===== src/rtl/uart_pkg.sv =====
// uart_pkg: shared definitions for the UART receive path.
//   CLK_PER_HALF_BIT_DEFAULT - default clk cycles per half bit period
//   uart_byte_t              - received data byte
//   rx_state_t / St*         - receive FSM state encoding
package uart_pkg;

  localparam int unsigned CLK_PER_HALF_BIT_DEFAULT = 86;

  typedef logic [7:0] uart_byte_t;

  typedef logic [1:0] rx_state_t;

  localparam rx_state_t StIdle  = 2'd0;
  localparam rx_state_t StStart = 2'd1;
  localparam rx_state_t StData  = 2'd2;
  localparam rx_state_t StStop  = 2'd3;

endpackage


===== src/rtl/sync_fifo.sv =====
// sync_fifo: single-clock FIFO with extra-bit pointers for full/empty.
//   clk, rstn    - clock, asynchronous active-low reset
//   push, wdata  - write request and data
//   pop          - read request; rdata shows the head entry
//   full, empty  - occupancy flags
// A push while full is accepted only when a pop happens in the same cycle.
module sync_fifo #(
  parameter int unsigned Depth = 16,
  parameter int unsigned Width = 8
) (
  input  logic             clk,
  input  logic             rstn,
  input  logic             push,
  input  logic [Width-1:0] wdata,
  input  logic             pop,
  output logic [Width-1:0] rdata,
  output logic             full,
  output logic             empty
);

  localparam int unsigned AddrW = (Depth > 1) ? $clog2(Depth) : 1;

  logic [Width-1:0] mem_q [Depth];
  logic [AddrW:0]   wptr_q, wptr_d;
  logic [AddrW:0]   rptr_q, rptr_d;
  logic             wr_en, rd_en;

  assign empty = (wptr_q == rptr_q);
  assign full  = (wptr_q[AddrW] != rptr_q[AddrW]) &&
                 (wptr_q[AddrW-1:0] == rptr_q[AddrW-1:0]);

  assign rd_en = pop & ~empty;
  // When full, a simultaneous pop frees the head slot that the write reuses.
  assign wr_en = push & (~full | rd_en);

  assign rdata = mem_q[rptr_q[AddrW-1:0]];

  always_comb begin
    wptr_d = wptr_q;
    rptr_d = rptr_q;
    if (wr_en) wptr_d = wptr_q + 1'b1;
    if (rd_en) rptr_d = rptr_q + 1'b1;
  end

  always_ff @(posedge clk or negedge rstn) begin
    if (!rstn) begin
      wptr_q <= '0;
      rptr_q <= '0;
    end else begin
      wptr_q <= wptr_d;
      rptr_q <= rptr_d;
    end
  end

  always_ff @(posedge clk) begin
    if (wr_en) mem_q[wptr_q[AddrW-1:0]] <= wdata;
  end

endmodule


===== src/rtl/uart_rx_fifo.sv =====
// uart_rx_fifo: 8N1 UART receiver with a receive buffer.
//   clk, rstn - clock, asynchronous active-low reset
//   rxd       - asynchronous serial input, idle high, LSB first
//   rdata     - byte at buffer head; rvalid marks it valid
//   rready    - consumer accept; transfer when rvalid && rready
//   ferr      - one-cycle pulse on a low stop bit (byte discarded)
//   overrun   - one-cycle pulse when a good byte is dropped
// Macro UART_RX_FIFO_EN: defined -> FIFO_DEPTH-entry sync_fifo buffer;
// undefined -> single holding register, FIFO_DEPTH unused.
module uart_rx_fifo
  import uart_pkg::*;
#(
  parameter int unsigned CLK_PER_HALF_BIT = CLK_PER_HALF_BIT_DEFAULT,
  parameter int unsigned FIFO_DEPTH       = 16
) (
  input  logic       clk,
  input  logic       rstn,
  input  logic       rxd,
  output uart_byte_t rdata,
  output logic       rvalid,
  input  logic       rready,
  output logic       ferr,
  output logic       overrun
);

  localparam int unsigned CntW = $clog2(2 * CLK_PER_HALF_BIT);
  localparam logic [CntW-1:0] HalfLast = CntW'(CLK_PER_HALF_BIT - 1);
  localparam logic [CntW-1:0] BitLast  = CntW'(2 * CLK_PER_HALF_BIT - 1);

  logic [1:0]      sync_q;
  logic            rx_sync, rx_prev_q;
  rx_state_t       state_q, state_d;
  logic [CntW-1:0] cnt_q, cnt_d;
  logic [2:0]      bit_q, bit_d;
  uart_byte_t      shift_q, shift_d;
  logic            push, frame_err, pop, drop;
  logic            ferr_q, overrun_q;

  assign rx_sync = sync_q[1];

  always_ff @(posedge clk or negedge rstn) begin
    if (!rstn) begin
      sync_q    <= 2'b11;
      rx_prev_q <= 1'b1;
    end else begin
      sync_q    <= {sync_q[0], rxd};
      rx_prev_q <= rx_sync;
    end
  end

  // Counter restarts from zero on every state change and after each data bit.
  always_comb begin
    state_d   = state_q;
    cnt_d     = cnt_q + 1'b1;
    bit_d     = bit_q;
    shift_d   = shift_q;
    push      = 1'b0;
    frame_err = 1'b0;
    case (state_q)
      StIdle: begin
        cnt_d = '0;
        // Falling edge only; a line held low never retriggers.
        if (rx_prev_q && !rx_sync) state_d = StStart;
      end
      StStart: begin
        if (cnt_q == HalfLast) begin
          cnt_d   = '0;
          bit_d   = '0;
          state_d = rx_sync ? StIdle : StData;
        end
      end
      StData: begin
        if (cnt_q == BitLast) begin
          cnt_d   = '0;
          shift_d = {rx_sync, shift_q[7:1]};
          bit_d   = bit_q + 3'd1;
          if (bit_q == 3'd7) state_d = StStop;
        end
      end
      StStop: begin
        if (cnt_q == BitLast) begin
          cnt_d   = '0;
          state_d = StIdle;
          if (rx_sync) push = 1'b1;
          else         frame_err = 1'b1;
        end
      end
      default: begin
        cnt_d   = '0;
        state_d = StIdle;
      end
    endcase
  end

  always_ff @(posedge clk or negedge rstn) begin
    if (!rstn) begin
      state_q <= StIdle;
      cnt_q   <= '0;
      bit_q   <= '0;
      shift_q <= '0;
    end else begin
      state_q <= state_d;
      cnt_q   <= cnt_d;
      bit_q   <= bit_d;
      shift_q <= shift_d;
    end
  end

  assign pop = rvalid & rready;

`ifdef UART_RX_FIFO_EN
  logic       fifo_full, fifo_empty;
  uart_byte_t fifo_rdata;

  sync_fifo #(
    .Depth (FIFO_DEPTH),
    .Width (8)
  ) u_fifo (
    .clk   (clk),
    .rstn  (rstn),
    .push  (push),
    .wdata (shift_q),
    .pop   (pop),
    .rdata (fifo_rdata),
    .full  (fifo_full),
    .empty (fifo_empty)
  );

  assign rvalid = ~fifo_empty;
  // Storage is not reset; present zero whenever nothing is buffered.
  assign rdata  = fifo_empty ? '0 : fifo_rdata;
  assign drop   = push & fifo_full & ~pop;
`else
  uart_byte_t  hold_q;
  logic        hold_valid_q;
  logic [31:0] unused_fifo_depth;

  assign unused_fifo_depth = FIFO_DEPTH;

  always_ff @(posedge clk or negedge rstn) begin
    if (!rstn) begin
      hold_q       <= '0;
      hold_valid_q <= 1'b0;
    end else if (push && (!hold_valid_q || pop)) begin
      hold_q       <= shift_q;
      hold_valid_q <= 1'b1;
    end else if (pop) begin
      hold_valid_q <= 1'b0;
    end
  end

  assign rvalid = hold_valid_q;
  assign rdata  = hold_q;
  assign drop   = push & hold_valid_q & ~pop;
`endif

  always_ff @(posedge clk or negedge rstn) begin
    if (!rstn) begin
      ferr_q    <= 1'b0;
      overrun_q <= 1'b0;
    end else begin
      ferr_q    <= frame_err;
      overrun_q <= drop;
    end
  end

  assign ferr    = ferr_q;
  assign overrun = overrun_q;

endmodule


===== config.mk =====
export PLATFORM = asap7
export DESIGN_NAME = uart_rx_fifo
export DESIGN_NICKNAME = d
export VERILOG_FILES = /design/src/rtl/uart_pkg.sv /design/src/rtl/sync_fifo.sv /design/src/rtl/uart_rx_fifo.sv
export SDC_FILE = /design/constraint.sdc
export NUM_CORES = 1
export LEC_CHECK = 0
export BUFFER_PORTS_ARGS = -buffer_cell BUFx2_ASAP7_75t_R
export CORE_MARGIN = 1
export CORE_UTILIZATION = 35
export CORNER = BC
export CTS_CLUSTER_SIZE = 40
export DETAILED_ROUTE_END_ITERATION = 6
export MAX_ROUTING_LAYER = M5
export PLACE_DENSITY = 0.58
export SYNTH_ARGS = -nofsm -noshare
export SYNTH_HDL_FRONTEND = slang
export SYNTH_HIERARCHICAL = 1
export SYNTH_MINIMUM_KEEP_SIZE = 0
export SYNTH_SLANG_ARGS = --single-unit
export TNS_END_PERCENT = 1

===== constraint.sdc =====
# times in ps, capacitances in fF
create_clock -name clk -period 490 [get_ports clk]
set_input_delay 98 -clock clk [delete_from_list [all_inputs] [get_ports clk]]
set_output_delay 98 -clock clk [all_outputs]
set_load 1 [all_outputs]

==> results.cfg, run 1 <==
[yosys]
yosysSeqAreaShare_pct = 54.07
yosysTopAreaCell = DFFASRHQNx1
synth-main-ff-cell = DFFASRHQNx1
async_reset_ff_share_pct = 100.0
synthDistinctLibCells = 31
synth.avg_cell_area_um2 = 0.1593
synthDominantCellAreaShare_pct = 54.07
ys.warnings.count = 32
synthCells = 154
synth.area.top_cells = DFFASRHQNx1 54%, AOI21x1 7.6%, AND2x2 6.8%
ys_seq_elements = 35
netlist_area_um2 = 24.54

[finish]
multi_input_area_um2 = 10.10
n_fill_cell = 349
antennaDiodeCount = 0
drive_gt1_share_pct = 28.71
regArea_um2 = 13.27
nets = 212
area_growth_pct = 19.96

[sta]
relSlewSlack_pct = 63.90
max_freq_mhz = 4623
final-hold-violation-count = 0
rsz0062_at_grt = no
clock_skew_ps = 3.286
post-route-period-util_pct = 44.14
maxSlewViolCount = 0
setup_viol_count_final = 0
fin_setup_tns_ps = 0
fin_crit_ps = 216.3
worst_slack_ps = 273.7
worst_slew_pin_slew_ps = 115.5

[global_routing]
grt_pass1_vias = 1526
grt_pass1_wl_um = 697
grt_max_degree = 36
grtUsageTotal_pct = 6.529
overflow = 0

[clock_tree]
postCtsSetupBuffers = 0
htreeDepth = 2
clk_pin_slew_ps = 23
cts_root_buf = BUFx2
postCtsResizedCells = 0
clock_latency_ps = 38
postCtsHoldBufs = 0
cts.sink_count = 35
clk_path_buf_depth = 2
cts_tree = done
cts_buffers = 5

[placement]
gp_congestion = 0.5195
portBuffers = 14
dp_hpwl_um = 282.5
dp_slack_ps = 266.2

[power_and_ir_drop]
vdd_drop_max_uv = 1266
switchingPower_mw = 0.04419
pwr_density_cell_nw_per_um2 = 5073
p_total_mw = 0.1493
comb_power_share_pct = 6.6
seqPwrFrac_pct = 48.3
intPower_mw = 0.1051
p_clk_share_pct = 45.1
leakage_nw = 14.00
p_sw_share_pct = 29.60

[routing]
route.detailed.drc = 0
via_count = 1552
vias_per_cell = 5.770
drt-initial-drc-count = 29
drt-total-wl_um = 396
drt_first_pass_iters = 2
wire_per_inst_um = 1.472
final_antenna_net_count = 0

[worst_setup_path]
slowest_delay_ps = 60
worst-endpoint-arrival_ps = 240
worstSetupPathType = flop to flop
crit_slowest_cell = DFFASRHQNx1
startpoint_type = flop
worstPathRequired_ps = 514
crit_path_max_fanout = 8
worstSetupEndpointType = flop
worstPathCellList = OR2x2 > OR5x2 > OR3x2 > AND2x2 > AOI21x1

[floorplanning]
start_util_pct = 36.43
dieHeight_um = 10.37
coreArea_um2 = 67.36
die_w_um = 10.37
dieArea_um2 = 107.6
io_pins = 15
rows = 30

[run]
cap_violations = 0

[status]
status = finished clean

[worst_hold_path]
hold_path.class = flop to flop
==> state kept, by name, indices dropped and copies added (netlist names), 2 cells and up <==
name     cells
sync_q       2
cnt_q        8
shift_q      8
state_q      2
bit_q        3
rdata        8
==> final timing paths <==
check	start	endpoint	slack, ps	depth (start not counted)
worst max-delay path	cnt_q[0]	shift_q[1]	274	5
worst max register to register	cnt_q[0]	shift_q[1]	274	5
worst min-delay path	sync_q[0]	sync_q[1]	32	1
min in group asynchronous	rstn	rdata[6]	77	1
worst min register to register	sync_q[0]	sync_q[1]	32	1
max in group asynchronous	rstn	sync_q[1]	362	1
==> cells in the final DEF (no fill, tap or decap), types with 2 or more instances in the layout <==
cell type    netlist  layout
OR4x2              3       3
INVx1             22      22
AOI21x1           16      16
NOR2x1             2       2
BUFx2              0      21
OR3x1              6       6
NAND2x1            9       9
AOI211x1           2       2
TIEHIx1            1      35
DFFASRHQNx1       35      35
OR2x2              5       5
AND5x1             2       2
AND4x1             4       4
AND3x1             6       6
OR3x4              2       2
AND2x2            19      19
AO21x1             3       3
OR4x1              3       3
==> per-layer routing <==
layer | wire length [um] | share of wire [%] | track usage, %
M2 | 157 | 40 | 11.34
M3 | 201 | 51 | 9.792
M4 | 27 | 6.8 | 1.748
M5 | 10 | 2.5 | 1.663
M6 | 0 | 0 | -
M7 | 0 | 0 | -
==> final cells by class <==
| class | instances | area share (%) |
|---|---|---|
| flip-flops and latches | 35 | 45.07 |
| multi-input cells | 94 | 34.32 |
| well taps | 60 | 5.944 |
| tie cells | 35 | 5.201 |
| repair buffers | 14 | 3.467 |
| inverters | 23 | 3.467 |
| clock buffers | 8 | 2.526 |
==> cells by family (layout without fill, tap and decap cells) <==
| logic type | after synthesis | count (layout) | synth area share [%] |
|---|---|---|---|
| compound gates | 27 | 27 | 13.49 |
| flops | 35 | 35 | 54.07 |
| simple gates | 66 | 66 | 27.04 |
| other cells | 1 | 35 | 0.1783 |
| buf+inv | 24 | 45 | 4.575 |
| xor+xnor | 1 | 1 | 0.6536 |
==> synthesized netlist by cell type (2+ instances only) <==
cell type,count
AOI211x1,2
AND4x1,4
AND5x1,2
OR4x1,3
AO21x1,3
OR4x2,3
OR2x2,5
NOR2x1,2
AND3x1,6
DFFASRHQNx1,35
AND2x2,19
NAND2x1,9
AOI21x1,16
INVx1,22
OR3x4,2
OR3x1,6
==> critical path, delay by kind of cell (launching register included) <==
kind | cells | cell delay [ps]
AND/OR/NAND/NOR | 4 | 131
flip-flops | 1 | 60
AO/OA/AOI/OAI | 1 | 9
==> power by group through the flow <==
stage / Sequential (mW) / Combinational (mW) / Clock (mW)
detailed placement: 0.0744 / 0.00991 / 0
global placement: 0.0744 / 0.00985 / 0
finish: 0.0721 / 0.00990 / 0.0673
CTS: 0.0721 / 0.00991 / 0.0690
floorplan: 0.0741 / 0.00676 / 0
global route: 0.0723 / 0.0108 / 0.0719
==> metrics by stage <==
stage               hold WS [ps]  cells  utilization (%)  instance area (um^2)
floorplan                  30.83    188                -                 26.03
global placement           30.95    261            42.60                 28.69
detailed placement         31.41    261            42.60                 28.69
CTS                        31.66    269            43.70                 29.44
global route               33.20    269            43.70                 29.44
finish                     31.97    269            43.70                 29.44
Note: power is estimated with default switching activity, not from simulation.
==> run 2, diff against run 1 <==
--- a/config.mk
+++ b/config.mk
@@ -5,6 +5,7 @@
 export SDC_FILE = /design/constraint.sdc
 export NUM_CORES = 1
 export LEC_CHECK = 0
+export ABC_AREA = 1
 export BUFFER_PORTS_ARGS = -buffer_cell BUFx2_ASAP7_75t_R
 export CORE_MARGIN = 1
 export CORE_UTILIZATION = 35
==> constraint.sdc (replaced) <==
# times in ps, capacitances in fF
create_clock -name clk -period 200 [get_ports clk]
set_input_delay 40 -clock clk [delete_from_list [all_inputs] [get_ports clk]]
set_output_delay 40 -clock clk [all_outputs]
set_load 1 [all_outputs]
==> results.cfg, run 2 <==
[status]
status = finished clean

[finish]
final_util_pct = 42.57
design_area_um2 = 34.20
antennaDiodeCount = 0
fin_cells = 330
layout_common_cells = 35 x DFFASRHQNx1, 35 x TIEHIx1, 32 x NAND2x1
nets = 267
drive_gt1_share_pct = 25.00
area_growth_pct = 19.03

[global_routing]
grt_pass1_wl_um = 782
gr-usage-m4_pct = 1.774
grtUsageTotal_pct = 6.504
grt_pass1_vias = 1645
grt_use_m3_pct = 9.707
busiest_layer = M2
m2_usage_pct = 11.46
grt_max_degree = 23
overflow = 0

[power_and_ir_drop]
vdd_drop_max_uv = 5370
pwr_density_cell_nw_per_um2 = 18560
p_total_mw = 0.6349
leakage_nw = 17.54

[clock_tree]
cts_tree = done
cts_root_buf = BUFx2
clk_pin_slew_ps = 28
cts.sink_count = 35
clk_path_buf_depth = 2
htreeDepth = 2
cts_buffers = 5
clock_latency_ps = 39

[yosys]
synthDistinctLibCells = 27
yosysSeqAreaShare_pct = 46.17
ys.warnings.count = 32
synth.most_common_cell = DFFASRHQNx1
synth.avg_cell_area_um2 = 0.1416
synthCells = 203
synth.area.top_cells = DFFASRHQNx1 46%, NAND2x1 9.7%, NOR2x1 6.4%
netlist_area_um2 = 28.74
synth-main-ff-cell = DFFASRHQNx1
yosysTopAreaCell = DFFASRHQNx1
async_reset_ff_share_pct = 100.0
ys_seq_elements = 35
synthDominantCellAreaShare_pct = 46.17
synthTopCellsByCount = 35 x DFFASRHQNx1, 32 x NAND2x1, 31 x INVx1, 21 x NOR2x1, 11 x AO21x1

[sta]
clock_skew_ps = 3.611
setup_viol_count_final = 0
relSlewSlack_pct = 74.00
max_freq_mhz = 5271
whs_ps = 3.205
rsz0062_at_grt = no
final-hold-violation-count = 0
worst_slew_pin_slew_ps = 83.20
fin_crit_ps = 189.7
worst_slack_ps = 10.29
fin_setup_tns_ps = 0
post-route-period-util_pct = 94.85
maxSlewViolCount = 0

[run]
cap_violations = 0

[floorplanning]
dieHeight_um = 11.06
coreArea_um2 = 80.35
io_pins = 15
dieArea_um2 = 122.3
die_w_um = 11.06
start_util_pct = 35.76
rows = 33

[worst_setup_path]
worst-endpoint-arrival_ps = 216
crit_path_max_fanout = 7
worstSetupPathType = flop to flop
worstSetupEndpointType = flop
worstPathRequired_ps = 226
startpoint_type = flop

[routing]
drt_first_pass_iters = 2
wire_per_inst_um = 1.400
via_count = 1781
final_antenna_net_count = 0
route.detailed.drc = 0
drt-initial-drc-count = 21
drt-total-wl_um = 462
vias_per_cell = 5.397

[placement]
portBuffers = 14
dp_slack_ps = 16.51
dpl_cell_area_um2 = 33.40
gp_congestion = 0.5437
placedCellCount = 321
dp_hpwl_um = 349.9

[worst_hold_path]
hold_path.class = input port to async pin
## run 2: changes by cell type after synthesis, sizes merged, moves of 3 or more
cell / previous run / this run
NOR2: 3 / 25
AND5: 3 / 0
AO21: 3 / 11
INV: 23 / 38
AND4: 4 / 1
OR3: 9 / 0
OA21: 1 / 9
NAND3: 0 / 3
OAI21: 0 / 10
AOI21: 16 / 5
NAND2: 9 / 36
AND2: 19 / 6
## run 2: critical path: stages (launching register included)
cell	delay, ps
DFFASRHQNx1	60
NOR2x2	25
NAND2x2	20
NOR3x2	21
BUFx3	23
NAND2x1	9
OA21x2	17
## run 2: path summary, 6_finish.rpt
check	startpoint	endpoint	slack, ps	cells past startpoint
hold reg to reg	sync_q[0]	sync_q[1]	31	1
setup / recovery	cnt_q[1]	shift_q[6]	10	6
hold / removal	rstn	rdata[2]	3	1
setup reg to reg	cnt_q[1]	shift_q[6]	10	6
min in group clk	rxd	sync_q[0]	8	2
max in group asynchronous	rstn	cnt_q[1]	141	2
## run 2: cell type report
cell class                      instances  area [um^2]
Clock buffer                            6       0.5395
Tie cell                               35        1.531
Multi-Input combinational cell        127        13.30
Timing Repair Buffer                   21        1.677
Clock inverter                          2       0.1895
Sequential cell                        35        13.27
Tap cell                               66        1.925
Fill cell                             428        46.15
Inverter                               38        1.779
## run 2: logic make-up after synthesis
| kind of cell | count (synthesis) | synth area share (%) |
|---|---|---|
| and+or+nand+nor | 89 | 31.91 |
| buffers and inverters | 40 | 7.407 |
| AOI/OAI and AO/OA | 35 | 12.63 |
| DFF | 35 | 46.17 |
| xor gates and xnor gates | 3 | 1.725 |
| other | 1 | 0.1522 |
## run 2: layer usage
layer  wire [um]  vias to the layer above
M7             0                        -
M6             0                        0
M5            11                        0
M4            22                       15
M3           229                       44
M2           199                     1010
M1             -                      712
## run 2: power breakdown
| part | internal (mW) | switching [mW] |
|---|---|---|
| logic | 0.0859 | 0.160 |
| clock network | 0.0639 | 0.0997 |
| registers | 0.202 | 0.0229 |
| total | 0.352 | 0.283 |
## run 2: what timing repair did
| action | in CTS | in global routing |
|---|---|---|
| setup buffers | 0 | 0 |
| hold buffers | 1 | 0 |
| gates resized for setup | 0 | 0 |
| hold endpoints to repair | 1 | 0 |
==> run 3, diff against run 2 <==
--- a/config.mk
+++ b/config.mk
@@ -5,7 +5,6 @@
 export SDC_FILE = /design/constraint.sdc
 export NUM_CORES = 1
 export LEC_CHECK = 0
-export ABC_AREA = 1
 export BUFFER_PORTS_ARGS = -buffer_cell BUFx2_ASAP7_75t_R
 export CORE_MARGIN = 1
 export CORE_UTILIZATION = 35
==> results.cfg, run 3 (synthesis gave the netlist of run 1 again) <==
[status]
status = finished clean

[clock_tree]
cts_tree = done
clock_latency_ps = 39
htreeDepth = 2
clk_pin_slew_ps = 27
cts.sink_count = 35
cts_root_buf = BUFx2
clk_path_buf_depth = 2
postCtsSetupBuffers = 0
postCtsHoldBufs = 1
postCtsResizedCells = 0
cts_buffers = 5

[sta]
final-hold-violation-count = 0
worst_slew_pin_slew_ps = 89.60
rsz0062_at_grt = no
fin_setup_tns_ps = 0
max_freq_mhz = 5134
fin_crit_ps = 194.8
maxSlewViolCount = 0
relSlewSlack_pct = 72.00
post-route-period-util_pct = 97.40
setup_viol_count_final = 0
clock_skew_ps = 3.555

[worst_setup_path]
startpoint_type = flop
worstPathCellList = OR2x2 > OR3x4 > OR4x1 > AND2x2 > AOI21x1
crit_path_max_fanout = 8
slowest_delay_ps = 48
worstSetupPathType = flop to flop
worstPathRequired_ps = 226
crit_slowest_cell = DFFASRHQNx1
worst-endpoint-arrival_ps = 221
worstSetupEndpointType = flop

[power_and_ir_drop]
leakage_nw = 15.51
vdd_drop_max_uv = 3444
p_total_mw = 0.3764
pwr_density_cell_nw_per_um2 = 12340

[finish]
nets = 224
layout_common_cells = 35 x DFFASRHQNx1, 35 x TIEHIx1, 22 x INVx1
design_area_um2 = 30.50
n_fill_cell = 350
regArea_um2 = 13.27
area_growth_pct = 24.30
fin_cells = 281
multi_input_area_um2 = 10.10
antennaDiodeCount = 0
drive_gt1_share_pct = 32.58

[routing]
m3_length_um = 201
wire_per_inst_um = 1.441
wl_m2_um = 173
route.detailed.drc = 0
final_antenna_net_count = 0
drt_first_pass_iters = 3
drt-total-wl_um = 405
drt-initial-drc-count = 38
highest_layer = M5
via_count = 1557
dr_wl_m4_um = 20
vias_per_cell = 5.541

[worst_hold_path]
hold_path.class = input port to flop

[floorplanning]
dieArea_um2 = 107.6
start_util_pct = 36.43
dieHeight_um = 10.37
die_w_um = 10.37
rows = 30
io_pins = 15
coreArea_um2 = 67.36

[placement]
placedCellCount = 272
portBuffers = 14
dpl_cell_area_um2 = 29.66
gp_congestion = 0.5404
dp_hpwl_um = 302.6

[global_routing]
grt_max_degree = 27
grt_pass1_wl_um = 690
grtUsageTotal_pct = 6.536
overflow = 0
grt_pass1_vias = 1522

[run]
cap_violations = 0
==> run 3: changes by cell type in the layout (fill, tap and decap cells not counted), sizes merged, moves of 10 or more <==
| cell | change |
|---|---|
| NOR2 | -22 |
| AND2 | +13 |
| INV | -15 |
| AOI21 | +11 |
| OAI21 | -10 |
| NAND2 | -27 |
==> run 3: critical path, delay by kind of cell (launching register included) <==
| family | cells | cell delay [ps] |
|---|---|---|
| simple gates | 4 | 122 |
| flops | 1 | 48 |
| compound gates | 1 | 9 |
==> run 3: layout make-up <==
type | count | share of cell area [%]
multi-input combinational | 94 | 33.13
clock inverter | 2 | 0.5736
tap | 60 | 5.736
clock buffer | 6 | 1.960
sequential | 35 | 43.50
tie | 35 | 5.019
inverter | 23 | 3.346
timing repair buffer | 26 | 6.740
==> run 3: power by group <==
| part | switching, mW | leakage (nW) | internal (mW) |
|---|---|---|---|
| Sequential | 0.00266 | 3.80 | 0.172 |
| Combinational | 0.0213 | 11.1 | 0.00861 |
| Clock | 0.0974 | 0.576 | 0.0746 |
| Total | 0.121 | 15.5 | 0.255 |
==> run 3: per-layer routing <==
metal	up-vias	global-route usage [%]
M2	874	11.37
M4	12	1.711
M7	-	-
M6	0	-
M5	0	1.663
M3	55	9.820
M1	616	-
==> run 3: final timing paths <==
path                                 from         end  slack [ps]  cells after the start
worst min register to register  sync_q[0]   sync_q[1]          32                      1
worst max-delay path             cnt_q[1]    rdata[6]           5                      5
max in group asynchronous            rstn  state_q[1]         136                      2
worst min-delay path                  rxd   sync_q[0]           8                      2
min in group asynchronous            rstn    bit_q[0]           9                      1
worst max register to register   cnt_q[1]    rdata[6]           5                      5
==> run 3: stage by stage <==
step	utilization, %	hold WS [ps]	setup WS, ps
floorplan	-	14.21	1.267
global placement	44.03	31.26	10.91
detailed placement	44.03	31.26	10.83
CTS	45.28	7.603	5.242
global route	45.28	6.566	1.269
finish	45.28	8.468	5.206
